<file path="src/rtl/rs232_pkg.sv">
// Shared types and constants for the RS-232 receiver.
package rs232_pkg;

    typedef enum logic [1:0] {
        IDLE  = 2'd0,
        START = 2'd1,
        DATA  = 2'd2,
        STOP  = 2'd3
    } rs232_state_e;

    localparam int unsigned DATA_BITS = 8;
    localparam int unsigned STOP_BITS = 1;

endpackage

</file>
<file path="src/rtl/rs232_bit_timer.sv">
// Down-counting bit timer: loads on strobe, pulses o_expire when the count
// reaches 1 and reloads itself from i_load_val in that same cycle.
module rs232_bit_timer #(
    parameter int unsigned TW = 5
) (
    input  logic          Clk,
    input  logic          Rst,
    input  logic [TW-1:0] i_load_val,
    input  logic          i_load,
    output logic          o_expire
);

    logic [TW-1:0] r_count;

    assign o_expire = (r_count == TW'(1));

    // Count down; reload on explicit load or on expiry, park at zero after reset
    always_ff @(posedge Clk or posedge Rst) begin
        if (Rst) begin
            r_count <= '0;
        end else if (i_load || o_expire) begin
            r_count <= i_load_val;
        end else if (r_count != '0) begin
            r_count <= r_count - 1'b1;
        end
    end

endmodule

</file>
<file path="src/rtl/rs232_rx.sv">
// RS-232 8N1 receiver with a single-byte holding register, sticky overrun
// flag and a one-cycle framing-error pulse.
module rs232_rx
    import rs232_pkg::*;
#(
    parameter int unsigned CLK_HZ = 20_000_000,
    parameter int unsigned BAUD   = 115_200
) (
    input  logic                 Clk,
    input  logic                 Rst,
    input  logic                 RXD,
    output logic [DATA_BITS-1:0] Data_out,
    output logic                 Valid_out,
    input  logic                 Ack_in,
    output logic                 Overrun,
    output logic                 Framing_err
);

    localparam int unsigned BIT  = CLK_HZ / BAUD;
    localparam int unsigned HALF = BIT / 2;
    localparam int unsigned TW   = $clog2(BIT + 1);
    localparam int unsigned IW   = $clog2(DATA_BITS);

    logic                 r_sync1;
    logic                 r_sync2;
    logic                 r_prev;
    rs232_state_e         r_state;
    rs232_state_e         w_next;
    logic [IW-1:0]        r_idx;
    logic [DATA_BITS-1:0] r_shift;
    logic [DATA_BITS-1:0] r_data;
    logic                 r_valid;
    logic                 r_ovr;
    logic                 r_ferr;

    logic                 w_rxd_s;
    logic                 w_fall;
    logic                 w_expire;
    logic                 w_load;
    logic [TW-1:0]        w_load_val;
    logic                 w_sample;
    logic                 w_done;
    logic                 w_ferr;

    assign w_rxd_s    = r_sync2;
    assign w_fall     = r_prev & ~w_rxd_s;
    assign w_load_val = (r_state == IDLE) ? TW'(HALF) : TW'(BIT);

    assign Data_out    = r_data;
    assign Valid_out   = r_valid;
    assign Overrun     = r_ovr;
    assign Framing_err = r_ferr;

    rs232_bit_timer #(
        .TW(TW)
    ) u_timer (
        .Clk        (Clk),
        .Rst        (Rst),
        .i_load_val (w_load_val),
        .i_load     (w_load),
        .o_expire   (w_expire)
    );

    // Two-flop synchronizer plus previous-sample register for falling-edge detect
    always_ff @(posedge Clk or posedge Rst) begin
        if (Rst) begin
            r_sync1 <= 1'b1;
            r_sync2 <= 1'b1;
            r_prev  <= 1'b1;
        end else begin
            r_sync1 <= RXD;
            r_sync2 <= r_sync1;
            r_prev  <= r_sync2;
        end
    end

    // FSM state register
    always_ff @(posedge Clk or posedge Rst) begin
        if (Rst) begin
            r_state <= IDLE;
        end else begin
            r_state <= w_next;
        end
    end

    // Next-state decode and per-cycle strobes
    always_comb begin
        w_next   = r_state;
        w_load   = 1'b0;
        w_sample = 1'b0;
        w_done   = 1'b0;
        w_ferr   = 1'b0;
        case (r_state)
            IDLE: begin
                if (w_fall) begin
                    w_next = START;
                    w_load = 1'b1;
                end
            end
            START: begin
                if (w_expire) begin
                    w_next = w_rxd_s ? IDLE : DATA;
                end
            end
            DATA: begin
                if (w_expire) begin
                    w_sample = 1'b1;
                    if (r_idx == IW'(DATA_BITS - 1)) begin
                        w_next = STOP;
                    end
                end
            end
            STOP: begin
                if (w_expire) begin
                    w_next = IDLE;
                    if (w_rxd_s) begin
                        w_done = 1'b1;
                    end else begin
                        w_ferr = 1'b1;
                    end
                end
            end
            default: w_next = IDLE;
        endcase
    end

    // Bit index and LSB-first shift register
    always_ff @(posedge Clk or posedge Rst) begin
        if (Rst) begin
            r_idx   <= '0;
            r_shift <= '0;
        end else begin
            if (r_state != DATA) begin
                r_idx <= '0;
            end else if (w_sample) begin
                r_idx <= r_idx + 1'b1;
            end
            if (w_sample) begin
                r_shift[r_idx] <= w_rxd_s;
            end
        end
    end

    // Holding register handshake, sticky overrun and framing-error pulse
    always_ff @(posedge Clk or posedge Rst) begin
        if (Rst) begin
            r_data  <= '0;
            r_valid <= 1'b0;
            r_ovr   <= 1'b0;
            r_ferr  <= 1'b0;
        end else begin
            r_ferr <= w_ferr;
            if (w_done) begin
                if (!r_valid || Ack_in) begin
                    r_data  <= r_shift;
                    r_valid <= 1'b1;
                    r_ovr   <= 1'b0;
                end else begin
                    r_ovr <= 1'b1;
                end
            end else if (Ack_in && r_valid) begin
                r_valid <= 1'b0;
                r_ovr   <= 1'b0;
            end
        end
    end

endmodule

</file>
<file path="config.mk">
export PLATFORM = asap7
export DESIGN_NAME = rs232_rx
export DESIGN_NICKNAME = d
export VERILOG_FILES = /design/src/rtl/rs232_pkg.sv /design/src/rtl/rs232_bit_timer.sv /design/src/rtl/rs232_rx.sv
export SDC_FILE = /design/constraint.sdc
export NUM_CORES = 1
export LEC_CHECK = 0
export ABC_AREA = 1
export BUFFER_PORTS_ARGS = -buffer_cell BUFx2_ASAP7_75t_R
export CAP_MARGIN = 20
export CELL_PAD_IN_SITES_DETAIL_PLACEMENT = 0
export CELL_PAD_IN_SITES_GLOBAL_PLACEMENT = 1
export CORE_MARGIN = 1.5
export CORE_UTILIZATION = 44
export CORNER = TC
export DETAILED_ROUTE_END_ITERATION = 16
export PLACE_DENSITY_LB_ADDON = 0.05
export SLEW_MARGIN = 10
export SYNTH_ARGS = -nofsm -noshare
export SYNTH_HDL_FRONTEND = slang
export SYNTH_SLANG_ARGS = --single-unit
export TNS_END_PERCENT = 50
</file>
<file path="constraint.sdc">
# times in ps, capacitances in fF
create_clock -name Clk -period 250 [get_ports Clk]
set_input_delay 37.5 -clock Clk [delete_from_list [all_inputs] [get_ports Clk]]
set_output_delay 37.5 -clock Clk [all_outputs]
set_load 1 [all_outputs]
</file>
==> insert_results.sql, run 1 <==
INSERT INTO impl_metrics (metric_group, metric, value, unit) VALUES
('run_status', 'status', 'completed', ''),
('power', 'pwr-share-clk', '16.5', '%'),
('setup_path', 'cp_num_buf_inv', '2', ''),
('cts', 'clock-root-buffer', 'BUFx2', ''),
('route', 'num_vias', '1960', ''),
('placement', 'gp_congestion', '0.5191', ''),
('synth', 'compound_cell_area_share_of_the_yosys_netlist', '13.81', '%'),
('timing', 'setup_repair_after_global_routing_missed_its_margin', 'yes', ''),
('power', 'worst_ir_drop_vdd', '3.864', 'mV'),
('power', 'internal_power', '374.1', 'uW'),
('timing', 'fmax', '4.033', 'GHz'),
('setup_path', 'critPathMaxStageDelay', '88', 'ps'),
('placement', 'io_buffers', '14', ''),
('power', 'power.switching_fraction', '41.02', '%'),
('power', 'power.leakage', '0.03013', 'uW'),
('grt', 'first_global_vias', '1925', ''),
('synth', 'xor_and_xnor_fraction_of_the_mapped_netlist_area', '2.139', '%'),
('synth', 'postSynthCellCount', '216', ''),
('placement', 'post_placement_cell_count', '356', ''),
('final_layout', 'diodes', '0', ''),
('power', 'pwr-share-comb', '55.0', '%'),
('cts', 'tritoncts', 'done', ''),
('grt', 'grt_start_max_net_pins', '11', ''),
('timing', 'min_period', '248.0', 'ps'),
('power', 'net-switching-power', '260.2', 'uW'),
('route', 'drtAntennaViolNets', '0', ''),
('timing', 'worst-slew-pin-transition', '102.1', 'ps'),
('synth', 'syn-mean-instance-area', '0.1388', 'sq um'),
('setup_path', 'cp-end-kind', 'register', ''),
('hold_path', 'holdCritPathClass', 'in -> async', ''),
('setup_path', 'timing.setup.critical_path_class', 'reg -> reg', ''),
('route', 'via_per_inst', '5.241', ''),
('route', 'postRouteWirelength', '495', 'um'),
('setup_path', 'r2r_setup_slack', '2', 'ps'),
('final_layout', 'synth_to_final_area_change', '30.19', '%'),
('setup_path', 'crit_path_cell_trace', 'INVx3 -> NAND2x2 -> NOR2x1 -> NAND2x1 -> BUFx6f -> NAND2x2 -> AO21x1 -> AND2x2', ''),
('synth', 'yosys_top_cell_area_share', '44.24', '%'),
('route', 'residual_drc_count', '0', ''),
('setup_path', 'critPathArrivalTime', '284', 'ps'),
('placement', 'pre_cts_slack', '-1.153', 'ps'),
('grt', 'gr-usage-m2', '10.73', '%'),
('synth', 'post_synth_and_or_nand_nor_area_fraction', '31.31', '%'),
('floorplan', 'pin_count', '15', ''),
('grt', 'globalRoutem4Util', '1.574', '%'),
('final_layout', 'most-common-layout-cells', '39 x INVx1, 39 x BUFx3, 35 x DFFASRHQNx1, 35 x TIEHIx1, 29 x NAND2x1', ''),
('flow_run', 'drv_cap', '0', ''),
('power', 'sequential_power_share', '28.5', '%'),
('timing', 'slew_headroom', '68.10', '%'),
('route', 'first_pass_iters', '2', ''),
('setup_path', 'cp.required', '286', 'ps'),
('setup_path', 'startpoint_type', 'register', ''),
('synth', 'syn_area', '29.99', 'sq um'),
('synth', 'synth_sequential_area_ratio', '44.24', '%'),
('grt', 'gr-usage-all-layers', '5.261', '%'),
('timing', 'final_min_period_over_clock_period', '99.18', '%'),
('route', 'iter_0_drt_violations', '36', ''),
('floorplan', 'coreArea', '66.48', 'sq um'),
('final_layout', 'final_cells', '374', ''),
('setup_path', 'crit_top_cell', 'NAND2x2', ''),
('floorplan', 'chipHeight', '11.26', 'um'),
('floorplan', 'chipWidth', '11.26', 'um'),
('setup_path', 'critPathMaxFanout', '5', ''),
('setup_path', 'worst_r2r_endpoint', 'r_idx[2]', ''),
('power', 'power.total', '634.4', 'uW'),
('setup_path', 'worst-r2r-cell-count', '8', ''),
('setup_path', 'rr_startpoint', 'u_timer.r_count[0]', ''),
('synth', 'yosysWarnings', '1', ''),
('cts', 'cts_clock_pin_slew_for_the_worst_setup_and_hold_paths', '31', 'ps'),
('timing', 'finalClockSkew', '4.289', 'ps'),
('timing', 'final-hold-violation-count', '0', ''),
('synth', 'synth_top_cell_by_area', 'DFFASRHQNx1', '');
==> power by group through the flow <==
| stage | Combinational (uW) | Clock, uW | Sequential (uW) |
|---|---|---|---|
| 4_1_cts | 335 | 107 | 180 |
| 3_3_place_gp | 332 | 0 | 184 |
| 5_1_grt | 366 | 111 | 183 |
| 6_report | 349 | 105 | 181 |
| 2_1_floorplan | 216 | 0 | 197 |
| 3_5_place_dp | 331 | 0 | 185 |
==> what timing repair did <==
item	in CTS	in global routing
pin swaps	1	13
gates resized for setup	1	7
hold buffers	2	0
setup buffers	5	3
hold endpoints to repair	1	0
setup endpoints to repair	8	6
cloned	0	0
==> metrics by stage <==
step	area (sq um)	TNS [ps]	util, %	hold WS [ps]
after floorplan	31.48	-67.81	-	27.12
after global placement	36.90	0	55.50	43.04
after detailed placement	36.90	-2.636	55.50	43.01
after CTS	38.45	0	57.83	1.124
after global routing	39.05	-38.72	58.73	0.003997
final	39.05	0	58.73	1.299
==> synth_stat cells, types with 2 or more instances <==
library cell	number
NOR2x1	18
DFFASRHQNx1	35
OA21x2	2
NAND2x2	6
XNOR2x2	3
AND4x1	4
INVx2	2
NOR3x1	2
NAND2x1	32
AND3x1	7
NAND3x1	7
NOR2x2	4
INVx1	40
AND2x2	3
AOI21x1	8
OR3x1	5
AO21x1	10
INVx3	2
OAI21x1	17
BUFx2	2
==> cells by family (layout without fill, tap and decap cells) <==
family	count (synthesis)	after routing
AO/OA/AOI/OAI	38	38
other	1	35
flip-flops	35	35
AND/OR/NAND/NOR	90	90
XOR/XNOR	4	4
buffers and inverters	48	112
==> registers in the layout (all words and copies together) (netlist names) <==
signal           flops
Data_out             8
Framing_err          1
Overrun              1
Valid_out            1
r_idx                3
r_prev               1
r_shift              8
r_state              2
r_sync1              1
r_sync2              1
u_timer.r_count      8
==> routing by layer <==
metal / share of wire, % / wire length [um]
M2: 39 / 193
M3: 53 / 262
M4: 5.1 / 25
M5: 2.6 / 13
M6: 0 / 0
M7: 0 / 0
==> worst max path at each step <==
| stage | cells after the start | slack [ps] | endpoint | startpoint |
|---|---|---|---|---|
| 4_1_cts | 8 | 3 | r_shift[0] | u_timer.r_count[1] |
| 3_3_place_gp | 6 | 2 | Data_out[1] | u_timer.r_count[0] |
| 5_1_grt | 8 | -5 | u_timer.r_count[5] | u_timer.r_count[1] |
| 3_5_place_dp | 6 | -1 | Data_out[2] | u_timer.r_count[0] |
| 6_report | 8 | 2 | r_idx[2] | u_timer.r_count[0] |
| 2_1_floorplan | 8 | -15 | Data_out[7] | u_timer.r_count[1] |
==> final cells by class <==
class / instances / area, sq um
Clock buffer: 8 / 0.7873
Fill cell: 393 / 27.44
Inverter: 45 / 2.114
Multi-Input combinational cell: 132 / 14.46
Sequential cell: 35 / 13.27
Tap cell: 60 / 1.750
Tie cell: 35 / 1.531
Timing Repair Buffer: 59 / 5.132
Power figures use the tool's default switching activity.
==> run 2: changes to the inputs <==
GPL_ROUTABILITY_DRIVEN = 1   (was unset)
GPL_TIMING_DRIVEN = 0   (was unset)
==> run 2 against run 1 <==
Against the previous run:
- clock power decreased by 7%
- clock skew increased by 0.38 ps
- the flow now finishes with violations (negative setup slack)
- highest routed layer unchanged
- core utilization decreased by 2.0 points
- non-clock buffer count decreased by 14
- clock-buffer cell count unchanged
- sequential share of layout area increased by 1.2 points
- global-route usage decreased by 0.14 points
==> insert_results.sql, run 2 (synthesis results as in run 1) <==
INSERT INTO impl_metrics (metric_group, metric, value, unit) VALUES
('timing', 'worst-slew-pin-transition', '157.3', 'ps'),
('final_layout', 'regArea', '13.27', 'sq um'),
('final_layout', 'fillCellCount', '394', ''),
('cts', 'cts.sinks', '35', ''),
('grt', 'gr-usage-all-layers', '5.126', '%'),
('power', 'power.switching_fraction', '42.48', '%'),
('cts', 'cts_max_level', '2', ''),
('grt', 'overflow', '0', ''),
('timing', 'layout_setup_ws', '-2.836', 'ps'),
('setup_path', 'timing.critical_path.slowest_stage_cell', 'DFFASRHQNx1', ''),
('setup_path', 'timing.setup.critical_path_class', 'reg -> reg', ''),
('route', 'num_vias', '1897', ''),
('grt', 'grt_pass1_wl', '834', 'um'),
('floorplan', 'pin_count', '15', ''),
('route', 'postRouteWirelength', '482', 'um'),
('final_layout', 'diodes', '0', ''),
('grt', 'grt_start_max_net_pins', '36', ''),
('timing', 'slew_headroom', '50.85', '%'),
('floorplan', 'effective_utilization_at_floorplan', '45.11', '%'),
('timing', 'setup_violating_endpoint_count_in_the_final_report', '14', ''),
('cts', 'tritoncts', 'done', ''),
('placement', 'gp_congestion', '0.5087', ''),
('setup_path', 'critical_path.top_delay_family', 'simple AND/OR/NAND/NOR gates', ''),
('setup_path', 'startpoint_type', 'register', ''),
('floorplan', 'chipHeight', '11.26', 'um'),
('power', 'pwr-share-clk', '16.5', '%'),
('final_layout', 'utilization', '56.71', '%'),
('placement', 'post_placement_cell_count', '324', ''),
('route', 'iter_0_drt_violations', '27', ''),
('setup_path', 'cp-end-kind', 'register', ''),
('setup_path', 'crit_path_cell_trace', 'INVx2 -> NOR2x1 -> NAND2x1 -> NOR2x2 -> NAND3x2 -> BUFx6f -> NAND2x1 -> OAI21x1', ''),
('grt', 'gr-usage-m2', '10.33', '%'),
('timing', 'fmax', '3.955', 'GHz'),
('timing', 'setup_repair_after_global_routing_missed_its_margin', 'yes', ''),
('cts', 'clock-root-buffer', 'BUFx2', ''),
('cts', 'cts_clock_pin_slew_for_the_worst_setup_and_hold_paths', '31', 'ps'),
('timing', 'finalClockSkew', '4.664', 'ps'),
('power', 'net-switching-power', '250.3', 'uW'),
('final_layout', 'synth_to_final_area_change', '25.72', '%'),
('timing', 'report.final.slew_viol_count', '0', ''),
('final_layout', 'most_common_cell_after_layout_fill_and_taps_aside', 'INVx1', ''),
('cts', 'cts_buffers', '5', ''),
('flow_run', 'drv_cap', '0', ''),
('setup_path', 'crit_top_cell', 'NAND2x1', ''),
('floorplan', 'die-area', '126.7', 'sq um'),
('hold_path', 'holdCritPathClass', 'in -> reg', ''),
('setup_path', 'cp_num_buf_inv', '2', ''),
('run_status', 'status', 'finished with violations', ''),
('timing', 'final_min_period_over_clock_period', '101.1', '%'),
('run_status', 'violations', 'negative setup slack', ''),
('placement', 'dp_hpwl', '365.1', 'um'),
('cts', 'cts.path.max_buffers', '2', ''),
('setup_path', 'cp.required', '282', 'ps'),
('route', 'via_per_inst', '5.269', ''),
('floorplan', 'coreArea', '66.48', 'sq um'),
('power', 'worst_ir_drop_vdd', '4.393', 'mV'),
('final_layout', 'multi_input_area', '14.41', 'sq um'),
('cts', 'worstSkewPairLatency', '51', 'ps'),
('floorplan', 'placementRows', '30', ''),
('final_layout', 'layout.nets', '303', ''),
('floorplan', 'chipWidth', '11.26', 'um'),
('route', 'post_drt_wl_per_cell', '1.339', 'um'),
('final_layout', 'most-common-layout-cells', '38 x INVx1, 35 x DFFASRHQNx1, 35 x TIEHIx1', ''),
('final_layout', 'final_cells', '360', ''),
('timing', 'final-hold-violation-count', '0', ''),
('timing', 'min_period', '252.8', 'ps'),
('placement', 'io_buffers', '14', ''),
('route', 'drtAntennaViolNets', '0', ''),
('power', 'pwr-share-comb', '51.4', '%'),
('setup_path', 'critPathArrivalTime', '285', 'ps'),
('grt', 'globalRoutem4Util', '1.541', '%'),
('route', 'first_pass_iters', '2', ''),
('setup_path', 'critPathMaxStageDelay', '80', 'ps'),
('power', 'sequential_power_share', '32.0', '%'),
('power', 'power_per_cell_area', '15630', 'nW/um^2'),
('power', 'power.total', '589.3', 'uW'),
('setup_path', 'critPathMaxFanout', '6', ''),
('power', 'power.leakage', '0.02847', 'uW'),
('grt', 'gr-max-usage-layer', 'M3', ''),
('power', 'internal_power', '339.0', 'uW'),
('grt', 'global_route.usage.m3', '11.46', '%'),
('grt', 'first_global_vias', '1890', ''),
('route', 'residual_drc_count', '0', ''),
('final_layout', 'ratio_of_cells_with_drive_above_1_in_the_final_layout', '28.00', '%');
## run 2: cell count changes in the layout (fill, tap and decap cells not counted), sizes merged
cell | previous run | this run
BUF | 67 | 53
## run 2: metal layers
layer  wire [um]  vias to the layer above
M7             0                        -
M6             0                        0
M5            12                        0
M4            14                       12
M3           263                       36
M2           192                     1050
M1             -                      799
## run 2: worst min-delay path: stages
cell and delay (ps):
BUFx2 15, NAND2x1 8, AND3x1 14
## run 2: per-stage QoR
stage          setup WS (ps)  setup TNS, ps  instance area [sq um]  hold WS (ps)
2_1_floorplan         -15.39         -67.81                  31.48         27.12
3_3_place_gp          -38.24         -406.7                  34.25         42.90
3_5_place_dp          -38.81         -430.1                  34.26         43.00
4_1_cts               -5.176         -52.66                  36.86         2.881
5_1_grt               -17.20         -258.1                  37.70         1.103
6_report              -2.836         -23.05                  37.70         5.151
## run 2: layout make-up
cell class	instances	area share [%]
repair buffers	42	9.281
multi-input cells	132	38.21
plain buffers	3	1.083
flip-flops and latches	35	35.19
clock buffers	8	1.895
inverters	45	5.646
well taps	60	4.640
tie cells	35	4.060
## run 2: power groups by stage
stage	Sequential (uW)	Combinational (uW)	Clock, uW
final	189	303	97.5
after global routing	192	319	107
after CTS	189	295	101
after detailed placement	202	236	0
after global placement	202	235	0
after floorplan	197	216	0
## run 2: repair_timing
action                                  CTS  global route
pin swaps                                 7             8
setup buffers                            17             9
endpoints found under the setup margin   23            20
endpoints found under the hold margin     1             0
hold buffers                              2             0
resized for setup                         4             1
## run 2: worst paths after layout
path | start | end | slack, ps | cells after the start
max in group asynchronous | Rst | r_prev | 157 | 2
worst min-delay path | Ack_in | Overrun | 5 | 3
worst max-delay path | u_timer.r_count[1] | Data_out[4] | -3 | 8
min in group asynchronous | Rst | Data_out[5] | 17 | 2
worst max register to register | u_timer.r_count[1] | Data_out[4] | -3 | 8
worst min register to register | r_sync1 | r_sync2 | 45 | 1
==> run 3: changes to the inputs <==
CORE_UTILIZATION = 39   (was 44)
SKIP_LAST_GASP = 1   (was unset)
==> run 3 against run 2 <==
Against the previous run:
- die area increased by 9.3%
- combinational power grew 10%
- largest power group unchanged
- global-route usage decreased by 0.46 points
- sequential power down 3%
- maximum frequency is 0.23% lower
- the flow still finishes with violations (negative setup slack)
==> insert_results.sql, run 3 (synthesis results as in run 1) <==
INSERT INTO impl_metrics (metric_group, metric, value, unit) VALUES
('final_layout', 'most_common_cell_after_layout_fill_and_taps_aside', 'INVx1', ''),
('grt', 'grt_pass1_wl', '818', 'um'),
('cts', 'cts_clock_pin_slew_for_the_worst_setup_and_hold_paths', '33', 'ps'),
('route', 'residual_drc_count', '0', ''),
('route', 'iter_0_drt_violations', '6', ''),
('cts', 'tritoncts', 'done', ''),
('setup_path', 'startpoint_type', 'register', ''),
('grt', 'overflow', '0', ''),
('grt', 'grt_start_max_net_pins', '36', ''),
('final_layout', 'ratio_of_cells_with_drive_above_1_in_the_final_layout', '30.20', '%'),
('floorplan', 'placementRows', '32', ''),
('floorplan', 'chipWidth', '11.77', 'um'),
('placement', 'detailed_place.area', '34.38', 'sq um'),
('cts', 'cts.path.max_buffers', '2', ''),
('hold_path', 'holdCritPathClass', 'in -> reg', ''),
('cts', 'cts.sinks', '35', ''),
('setup_path', 'worst_r2r_endpoint', 'u_timer.r_count[7]', ''),
('timing', 'final_min_period_over_clock_period', '101.4', '%'),
('cts', 'cts_buffers', '5', ''),
('floorplan', 'pin_count', '15', ''),
('final_layout', 'synth_to_final_area_change', '27.42', '%'),
('final_layout', 'final_cells', '362', ''),
('timing', 'fmax', '3.946', 'GHz'),
('timing', 'setup_violating_endpoint_count_in_the_final_report', '3', ''),
('timing', 'worst-slew-pin-transition', '160.5', 'ps'),
('power', 'power.total', '593.5', 'uW'),
('timing', 'finalClockSkew', '5.460', 'ps'),
('floorplan', 'chipHeight', '11.77', 'um'),
('timing', 'min_period', '253.4', 'ps'),
('final_layout', 'layout.nets', '303', ''),
('cts', 'cts_max_level', '2', ''),
('setup_path', 'critPathArrivalTime', '285', 'ps'),
('route', 'drtAntennaViolNets', '0', ''),
('timing', 'report.final.slew_viol_count', '0', ''),
('setup_path', 'crit_top_cell', 'NAND2x2', ''),
('grt', 'gr-usage-all-layers', '4.670', '%'),
('timing', 'final-hold-violation-count', '0', ''),
('final_layout', 'final_design_area_no_fill', '38.21', 'sq um'),
('setup_path', 'timing.critical_path.slowest_stage_cell', 'DFFASRHQNx1', ''),
('final_layout', 'diodes', '0', ''),
('power', 'power.leakage', '0.02872', 'uW'),
('route', 'num_vias', '1935', ''),
('setup_path', 'cp_num_buf_inv', '1', ''),
('hold_path', 'min-delay-start', 'Ack_in', ''),
('setup_path', 'critPathMaxFanout', '5', ''),
('route', 'via_per_inst', '5.345', ''),
('power', 'power_per_cell_area', '15530', 'nW/um^2'),
('route', 'post_drt_wl_per_cell', '1.392', 'um'),
('setup_path', 'worst-r2r-cell-count', '7', ''),
('setup_path', 'critical_path.top_delay_family', 'simple AND/OR/NAND/NOR gates', ''),
('setup_path', 'crit_path_start', 'u_timer.r_count[1]', ''),
('setup_path', 'critPathMaxStageDelay', '81', 'ps'),
('floorplan', 'die-area', '138.5', 'sq um'),
('floorplan', 'coreArea', '75.58', 'sq um'),
('run_status', 'violations', 'negative setup slack', ''),
('timing', 'hold_slack', '5.699', 'ps'),
('route', 'postRouteWirelength', '504', 'um'),
('run_status', 'status', 'finished with violations', ''),
('flow_run', 'drv_cap', '0', ''),
('route', 'detailroute.wirelength.m4', '20', 'um'),
('final_layout', 'most-common-layout-cells', '37 x INVx1, 35 x DFFASRHQNx1, 35 x TIEHIx1', ''),
('route', 'detail_route.wirelength.m2', '198', 'um'),
('timing', 'setup_repair_after_global_routing_missed_its_margin', 'yes', ''),
('placement', 'post_placement_cell_count', '328', ''),
('setup_path', 'cp.required', '281', 'ps'),
('hold_path', 'hold_end', 'Overrun', ''),
('placement', 'io_buffers', '14', ''),
('cts', 'clock-root-buffer', 'BUFx2', ''),
('setup_path', 'cp-end-kind', 'register', ''),
('grt', 'first_global_vias', '1791', ''),
('setup_path', 'r2r_setup_slack', '-3', 'ps'),
('route', 'first_pass_iters', '2', ''),
('hold_path', 'worst_hold_path.num_cells', '3', ''),
('setup_path', 'crit_path_cell_trace', 'BUFx3 -> NAND2x2 -> NOR2x1 -> NAND2x2 -> NAND2x2 -> OR3x1 -> NAND2x1', ''),
('setup_path', 'rr_startpoint', 'u_timer.r_count[1]', ''),
('placement', 'dp_hpwl', '364.2', 'um'),
('setup_path', 'timing.setup.critical_path_class', 'reg -> reg', ''),
('placement', 'gp_congestion', '0.5142', ''),
('power', 'worst_ir_drop_vdd', '3.127', 'mV'),
('timing', 'slew_headroom', '49.86', '%'),
('timing', 'layout_setup_ws', '-3.412', 'ps'),
('floorplan', 'effective_utilization_at_floorplan', '39.68', '%'),
('route', 'amount_of_wire_on_m3_after_detailed_routing', '272', 'um'),
('cts', 'worstSkewPairLatency', '51', 'ps');
run 3: cell types whose count changed in the layout (fill, tap and decap cells not counted), moves of 2 or more:
cell     previous run  this run
BUFx3              25        22
NOR2x1             17        14
BUFx6f              1         3
NAND3x2             1         3
NAND3x1             7         5
NOR2x2              5         8
run 3: routing by layer:
| metal | part of all wire [%] | track usage, % | vias to the layer above |
|---|---|---|---|
| M1 | - | - | 795 |
| M2 | 39 | 9.578 | 1085 |
| M3 | 54 | 10.14 | 40 |
| M4 | 4.0 | 1.542 | 15 |
| M5 | 2.6 | 1.349 | 0 |
| M6 | 0 | 0 | 0 |
| M7 | 0 | 0 | - |
run 3: worst max-delay path by stage:
stage                              end  slack (ps)  depth (start not counted)
floorplan                  Data_out[7]         -15                          8
global placement           Data_out[0]         -39                          8
detailed placement         Data_out[0]         -40                          8
CTS                 u_timer.r_count[7]          -5                          7
global route               Data_out[4]         -11                          8
finish              u_timer.r_count[7]          -3                          7
run 3: power breakdown:
group	internal [uW]	switching, uW
clock	24.5	51.6
combinational	151	183
sequential	154	28.8
total	330	263
run 3: worst reg2reg max path: stages (launching register included):
cell and delay, ps:
DFFASRHQNx1 81, BUFx3 32, NAND2x2 14, NOR2x1 16
NAND2x2 23, NAND2x2 22, OR3x1 35, NAND2x1 11
run 3: layout make-up:
class	count	area (sq um)
fillers	455	37.37
multi-input cells	132	14.92
flip-flops and latches	35	13.27
repair buffers	42	3.645
inverters	45	2.143
well taps	64	1.866
tie cells	35	1.531
clock buffers	6	0.4374
plain buffers	3	0.4082
run 3: repair_timing:
item                                    CTS  global route
setup buffers                            19             7
hold buffers                              2             0
hold endpoints to repair                  1             0
resized for setup                         4            11
endpoints found under the setup margin   23            23
pin swaps                                 7            12
run 3: metrics by stage:
step	util [%]	TNS (ps)	setup WS [ps]
3_3_place_gp	45.47	-432.5	-39.39
6_report	50.56	-4.500	-3.412
5_1_grt	50.56	-147.8	-10.99
2_1_floorplan	-	-67.81	-15.39
4_1_cts	48.92	-39.67	-4.704
3_5_place_dp	45.49	-439.4	-40.05
